--- src/rtl/sweep_ctrl.sv ---
// Sweep sequencer for an 8-bit up/down counter: load lo, ramp to hi and back, repeat N passes.
// Optional macro SWEEP_PAUSE_EN adds a pause input that freezes the sweep mid-ramp.
module sweep_ctrl #(
  parameter int WIDTH  = 8,
  parameter int PASS_W = 4
) (
  input  logic              clk,
  input  logic              reset,
  input  logic              start,
  input  logic              abort,
`ifdef SWEEP_PAUSE_EN
  input  logic              pause,
`endif
  input  logic [WIDTH-1:0]  lo,
  input  logic [WIDTH-1:0]  hi,
  input  logic [PASS_W-1:0] passes,
  input  logic [WIDTH-1:0]  ctr_count,
  output logic              ctr_up_down,
  output logic              ctr_load,
  output logic [WIDTH-1:0]  ctr_data,
  output logic              busy,
  output logic              done,
  output logic              err
);

  typedef enum logic [2:0] {
    S_IDLE = 3'd0,
    S_LOAD = 3'd1,
    S_UP   = 3'd2,
    S_DOWN = 3'd3,
    S_DONE = 3'd4
  } state_t;

  localparam logic [WIDTH-1:0]  ONE      = WIDTH'(1);
  localparam logic [WIDTH:0]    ONE_X    = (WIDTH+1)'(1);
  localparam logic [PASS_W-1:0] PASS_ONE = PASS_W'(1);

  state_t              state_q, state_d;
  logic [WIDTH-1:0]    lo_q, lo_d;
  logic [WIDTH-1:0]    hi_q, hi_d;
  logic [PASS_W-1:0]   passes_q, passes_d;
  logic [PASS_W-1:0]   pass_cnt_q, pass_cnt_d;
  logic                done_q, done_d;
  logic                err_q, err_d;
  logic                cfg_ok;
  logic                paused;

  // Extended-width compare so lo=255 cannot wrap into a false "valid".
  assign cfg_ok = ({1'b0, hi} > ({1'b0, lo} + ONE_X)) && (passes != '0);

`ifdef SWEEP_PAUSE_EN
  assign paused = pause && ((state_q == S_UP) || (state_q == S_DOWN));
`else
  assign paused = 1'b0;
`endif

  always_ff @(posedge clk) begin
    if (!reset) begin
      state_q    <= S_IDLE;
      lo_q       <= '0;
      hi_q       <= '0;
      passes_q   <= '0;
      pass_cnt_q <= '0;
      done_q     <= 1'b0;
      err_q      <= 1'b0;
    end else begin
      state_q    <= state_d;
      lo_q       <= lo_d;
      hi_q       <= hi_d;
      passes_q   <= passes_d;
      pass_cnt_q <= pass_cnt_d;
      done_q     <= done_d;
      err_q      <= err_d;
    end
  end

  always_comb begin
    state_d    = state_q;
    lo_d       = lo_q;
    hi_d       = hi_q;
    passes_d   = passes_q;
    pass_cnt_d = pass_cnt_q;
    case (state_q)
      S_IDLE: begin
        if (start && cfg_ok) begin
          lo_d       = lo;
          hi_d       = hi;
          passes_d   = passes;
          pass_cnt_d = '0;
          state_d    = S_LOAD;
        end
      end
      S_LOAD: state_d = abort ? S_IDLE : S_UP;
      // Turn one count early: the counter steps onto the bound on the same edge.
      S_UP: begin
        if (abort)
          state_d = S_IDLE;
        else if (!paused && (ctr_count == hi_q - ONE))
          state_d = S_DOWN;
      end
      S_DOWN: begin
        if (abort) begin
          state_d = S_IDLE;
        end else if (!paused && (ctr_count == lo_q + ONE)) begin
          if (pass_cnt_q == passes_q - PASS_ONE) begin
            state_d = S_DONE;
          end else begin
            pass_cnt_d = pass_cnt_q + PASS_ONE;
            state_d    = S_UP;
          end
        end
      end
      S_DONE:  state_d = S_IDLE;
      default: state_d = S_IDLE;
    endcase
    done_d = (state_d == S_DONE);
    err_d  = (state_q == S_IDLE) && start && !cfg_ok;
  end

  always_comb begin
    ctr_data    = lo_q;
    ctr_load    = 1'b1;
    ctr_up_down = 1'b0;
    busy        = 1'b0;
    case (state_q)
      S_LOAD: busy = 1'b1;
      S_UP: begin
        ctr_load    = 1'b0;
        ctr_up_down = 1'b1;
        busy        = 1'b1;
      end
      S_DOWN: begin
        ctr_load = 1'b0;
        busy     = 1'b1;
      end
      default: ;
    endcase
    // The counter has no enable, so holding it means reloading its own value.
    if (paused) begin
      ctr_load = 1'b1;
      ctr_data = ctr_count;
    end
  end

  assign done = done_q;
  assign err  = err_q;

endmodule

--- config.mk ---
export PLATFORM = ihp-sg13g2
export DESIGN_NAME = sweep_ctrl
export DESIGN_NICKNAME = d
export VERILOG_FILES = /design/src/rtl/sweep_ctrl.sv
export SDC_FILE = /design/constraint.sdc
export NUM_CORES = 1
export LEC_CHECK = 0
export ABC_AREA = 1
export BUFFER_PORTS_ARGS = -buffer_cell sg13g2_buf_4
export CORE_ASPECT_RATIO = 0.7
export CORE_MARGIN = 35
export CORE_UTILIZATION = 50
export DETAILED_ROUTE_END_ITERATION = 16
export PLACE_DENSITY = 0.79
export SETUP_SLACK_MARGIN = 0.1
export SYNTH_ARGS = -nofsm -noshare
export SYNTH_HDL_FRONTEND = slang
export SYNTH_SLANG_ARGS = --single-unit
--- constraint.sdc ---
create_clock -name clk -period 1.9 [get_ports clk]
set_input_delay 0.38 -clock clk [delete_from_list [all_inputs] [get_ports clk]]
set_output_delay 0.38 -clock clk [all_outputs]
set_load 0.05 [all_outputs]
# [After elaboration in Yosys (flattened, before gate mapping)]
# Cells that the tools add are included.
[totals] n_memories=0 output_inout_bits=13 word_cells=52 mem_bits_ro=0 ff_bits=29 inputBits=32 latch_bits=0 mem_bits_rw=0
[classes] n_reduce_logical=12 order_cmp=1 n_div=0 muxes=16 eq_ne=11 bitwise=0 shifts=0 multipliers=0 addsub=5
[op_table] operator="2-to-1 mux 3 bit" n=6
[op_table] operator="== test 8 bit" n=2
[op_table] operator="2-to-1 mux 4 bit" n=4
[op_table] operator="one-hot mux 3 bit (4 select lines)" n=1
[op_table] operator="adder 8 x 1 -> 9 bit, second input constant" n=1
[op_table] operator="greater-than comparator 8 x 9 -> 1 bit" n=1
[op_table] operator="adder 8 x 1 -> 8 bit, second input constant" n=1
[op_table] operator="inequality test 2 bit, second input constant" n=4
[op_table] operator="one-hot mux 4 bit (2 select lines)" n=1
[op_table] operator="subtractor 8 x 1 -> 8 bit, second input constant" n=1
[op_table] operator="== test 3 x 2 -> 1 bit, second input constant" n=2
[op_table] operator="AND reduction 5 bit" n=1
[op_table] operator="adder 4 x 1 -> 4 bit, second input constant" n=1
[op_table] operator="== test 4 bit" n=1
[op_table] operator="logical AND 1 bit" n=4
[op_table] operator="nonzero test 4 bit" n=1
[op_table] operator="subtractor 4 x 1 -> 4 bit, second input constant" n=1
[op_table] operator="== test 3 x 1 -> 1 bit, second input constant" n=1
[op_table] operator="== test 3 bit, second input constant" n=1
[op_table] operator="zero test 3 bit" n=1
[op_table] operator="2-to-1 mux 1 bit" n=3
[op_table] operator="OR reduction 3 bit" n=1
[op_table] operator="2-to-1 mux 2 bit" n=1
[op_table] operator="AND reduction 2 bit" n=1
[op_table] operator="3 further kinds" n=3

# [Longest topological paths before layout]
[logic_depth] ltp_word=7 mapped_depth=18 ltp_nobuf=17

# [Worst setup path before layout]
# Ideal clock, no wire load.
[synth_timing] path_kind="input port to flip-flop" start="input lo[2]" end="register pass_cnt_q[2]" setup_slack_ns=0.319 arrival_time_ns=1.460 stages=16 required_time_ns=1.779 cell_sequence="inv_1 > nor3_2 > nand3_1 > nand2_2 > nor2b_2 > nor2b_2 > nor2b_1 > nor2_2 > nand2_1 > nand2_2 > nand3_1 > buf_8 > nand2_2 > nand2_2 > nand2_1 > nor2b_1"
[synth_between] elab_chain_len=6
[synth_lines] element="from (decl)" line="14" text="input logic [WIDTH-1:0] lo,"
[synth_lines] element="adder 8 x 1 -> 9 bit" line="49" text="assign cfg_ok = ({1'b0, hi} > ({1'b0, lo} + ONE_X)) && (passes != '0);"
[synth_lines] element="greater-than comparator 8 x 9 -> 1 bit" line="49"
[synth_lines] element="logical AND 1 bit" line="49"
[synth_lines] element="logical AND 1 bit" line="85" text="if (start && cfg_ok) begin"
[synth_lines] element="inequality test 2 bit (no source line)"
[synth_lines] element="AND reduction 5 bit (no source line)"
[synth_lines] element="to (signal assigned)" line="71" text="pass_cnt_q <= pass_cnt_d;"
[synth_lines] element="to (decl)" line="42" text="logic [PASS_W-1:0] pass_cnt_q, pass_cnt_d;"
# Every way passes these cells.
# A chain may end at the register's enable or synchronous reset.

# [Worst setup path after layout]
[layout_timing] start="input lo[1]" end="register lo_q[6]"
[layout_between] elab_chain_len=5
[layout_lines] element="adder 8 x 1 -> 9 bit" line="49"
[layout_lines] element="greater-than comparator 8 x 9 -> 1 bit" line="49"
[layout_lines] element="logical AND 1 bit" line="49"
[layout_lines] element="logical AND 1 bit" line="85"
[layout_lines] element="AND reduction 2 bit (no source line)"
[layout_lines] element="to (signal assigned)" line="68" text="lo_q <= lo_d;"
[layout_lines] element="to (decl)" line="39" text="logic [WIDTH-1:0] lo_q, lo_d;"
# Every way passes these cells.

==> summary.txt <==
Outcome
  • Status: completed

CTS
  • Longest Clk Path Bufs: 2
  • Clock sink count: 28
  • Post-CTS Resized: 0
  • Worst-path clk slew: 0.05 ns
  • CTS HTree Levels: 2
  • Clock root buffer: buf_4
  • CTS tree: done
  • Clock latency on the worst-skew pair: 0.20 ns
  • Clock buffer count from CTS: 5

Synthesis
  • Mapped Cells: 281
  • Syn_area_per_cell: 12.8 um2
  • Dominant cell type by area after synthesis: dfrbpq_1
  • Yosys warning count: 1
  • Cell variety after synth: 25
  • Yosys top cell area share: 38.0%
  • Seq cells post-synth: 28
  • Post-Syn Area: 0.00361 mm2
  • Area contributors post-synth: dfrbpq_1 38%, nand2_1 8.4%, a21oi_1 8.0%
  • Sequential area share after synthesis: 38.0%

Finish
  • Layout cell share with drive strength beyond 1: 17.9%
  • Commonest non-fill, non-tap cell in the layout: buf_4
  • Final Non-Filler Cells: 363
  • Final Util: 66.0%
  • Area Growth Syn to Fin: 26.0%
  • Diodes inserted: 0
  • Final nets: 397
  • Most frequent cells in the layout: 51 x buf_4, 42 x nand2_1, 41 x inv_1

Global routing
  • Total global routing overflow: 0
  • Total Routing Usage GR: 4.40%
  • First-pass GRT wire length: 12.1 mm
  • Vias in the first global route: 2002
  • Pin count of the biggest net entering global routing: 9
  • Initial antenna violation count: 0

Placed design
  • Placer Congestion: 0.510
  • Port Buffer Count: 44
  • Setup WS pre-CTS: -0.0852 ns
  • Placed cells: 355
  • DP HPWL: 6.81 mm

Pwr
  • Peak supply drop: 2120 uV
  • Sw Pwr: 0.335 mW
  • Power share of the combinational group: 23.7%
  • Clock network power share: 15.1%
  • LEAKAGE: 170 nW
  • Sequential power share: 61.2%
  • PD cells: 317 mW/mm2
  • Sw Ratio: 23.2%
  • Internal: 1.11 mW

STA
  • Slew @ Worst Pin: 0.242 ns
  • Max-fanout violation count: 0
  • Final slew viol count: 0
  • Fmax: 0.583 GHz
  • RSZ-0062 raised after global routing: false
  • Setup_tns: 0 ns
  • Final worst slack: 0.184 ns
  • Worst Skew: 0.00260 ns
  • Hold Fails Final Rpt: 0
  • Slew headroom: 90.3%
  • Final period utilization: 90.3%
  • Minimum clock period after layout: 1.72 ns
  • Hold WS: 0.304 ns
  • Final setup vio count: 0

Worst setup path
  • Worst Path Arrival: 1.80 ns
  • Crit path kind: in -> reg
  • Setup crit end kind: flip-flop
  • Startpoint Class: input pin
  • R2R setup slack: 0.31 ns
  • Worst Path Max Fanout: 8
  • Worst Path Required: 1.98 ns

Die
  • Core Footprint: 0.00689 mm2
  • # rows: 18
  • Die area: 0.0242 mm2
  • Chip width: 172 um
  • Io pins: 45
  • Starting density of the core: 52.4%
  • Tapcells: 0
  • Die height: 141 um

Route
  • Routed WL per cell: 21.8 um
  • Residual DRC: 0
  • Drt first-iter violations: 100
  • DRT antenna net count: 0
  • Post-Route WL: 7.93 mm
  • DRT Pass-1 Iters: 4
  • Via count: 1929
  • DR vias/cell: 5.31

Flow run
  • MaxCap Viol Count: 0

Min path
  • Worst Hold Class: reg -> reg
## Yosys cell counts
master    instances
nor2b_1           9
buf_2             1
dfrbpq_1         28
buf_1             3
nand2_2           6
a22oi_1           1
buf_8             1
nand2_1          42
nand2b_1          8
nor3_1            5
a21oi_1          32
tiehi             1
nand3_1          23
xnor2_1          17
nand4_1           2
buf_4             2
nor2b_2           2
nor2_2            2
nor2_1           14
nand3b_1          4
xor2_1            5
inv_1            41
o21ai_1          28
nor3_2            1
nor4_1            3
## critical path: stages
cell and delay [ns]:
buf_4 0.08, nand2_2 0.09, nor2_2 0.10, nand3_1 0.11
buf_1 0.10, nand3b_1 0.05, nor2b_2 0.12, nand2_1 0.06
nand2_1 0.04, nand2_1 0.06, nand2_1 0.05, nand2_2 0.05
nand3_1 0.05, buf_4 0.11, buf_1 0.10, buf_2 0.15
a21oi_1 0.09
## flip-flops by register name (all words and copies together), names as in the netlist
signal / cells
pass_cnt_q: 4
state_q: 3
lo_q: 8
passes_q: 4
err: 1
hi_q: 8
## metal layers
layer / GRT usage [%] / wire length [um] / up-vias
Metal1: - / - / 1069
Metal2: 9.82 / 3940 / 825
Metal3: 7.94 / 3860 / 35
Metal4: 0 / 123 / 0
Metal5: 0 / 0 / -
## power groups by stage
stage	Combinational [mW]	Clock [mW]	Sequential, mW
final	0.342	0.218	0.882
after global routing	0.378	0.241	0.885
after CTS	0.339	0.225	0.883
after detailed placement	0.338	0	0.894
after global placement	0.330	0	0.893
after floorplan	0.203	0	0.916
## path summary, 6_finish.rpt
check,from,to,depth (start not counted)
worst max-delay path,lo[1],lo_q[6],17
worst min-delay path,passes_q[3],passes_q[3],2
worst max register to register,lo_q[1],pass_cnt_q[3],11
worst min register to register,passes_q[3],passes_q[3],2
## area by class of cell
cell class              instances  area (um2)
tie cells                      28         203
flip-flops and latches         28        1370
inverters                      41         223
repair buffers                 57         753
fillers                       372        2340
clock buffers                   5        72.6
multi-input cells             204        1920
## through the flow
step	cell area, um2	total power [mW]
2_1_floorplan	3800	1.12
3_3_place_gp	4440	1.22
3_5_place_dp	4440	1.23
4_1_cts	4510	1.45
5_1_grt	4550	1.50
6_report	4550	1.44
## cells by family after synthesis
family | share of synthesized area (%)
and+or+nand+nor | 29.1
AOI/OAI and AO/OA | 15.4
buffers and inverters | 8.50
DFF | 38.0
xor gates and xnor gates | 8.85
other | 0.201
## repair_timing
item	4_1_cts	5_1_grt
setup endpoints to repair	0	24
hold buffers	0	0
setup buffers	0	3
No activity file was read; power rests on OpenSTA's default activity.
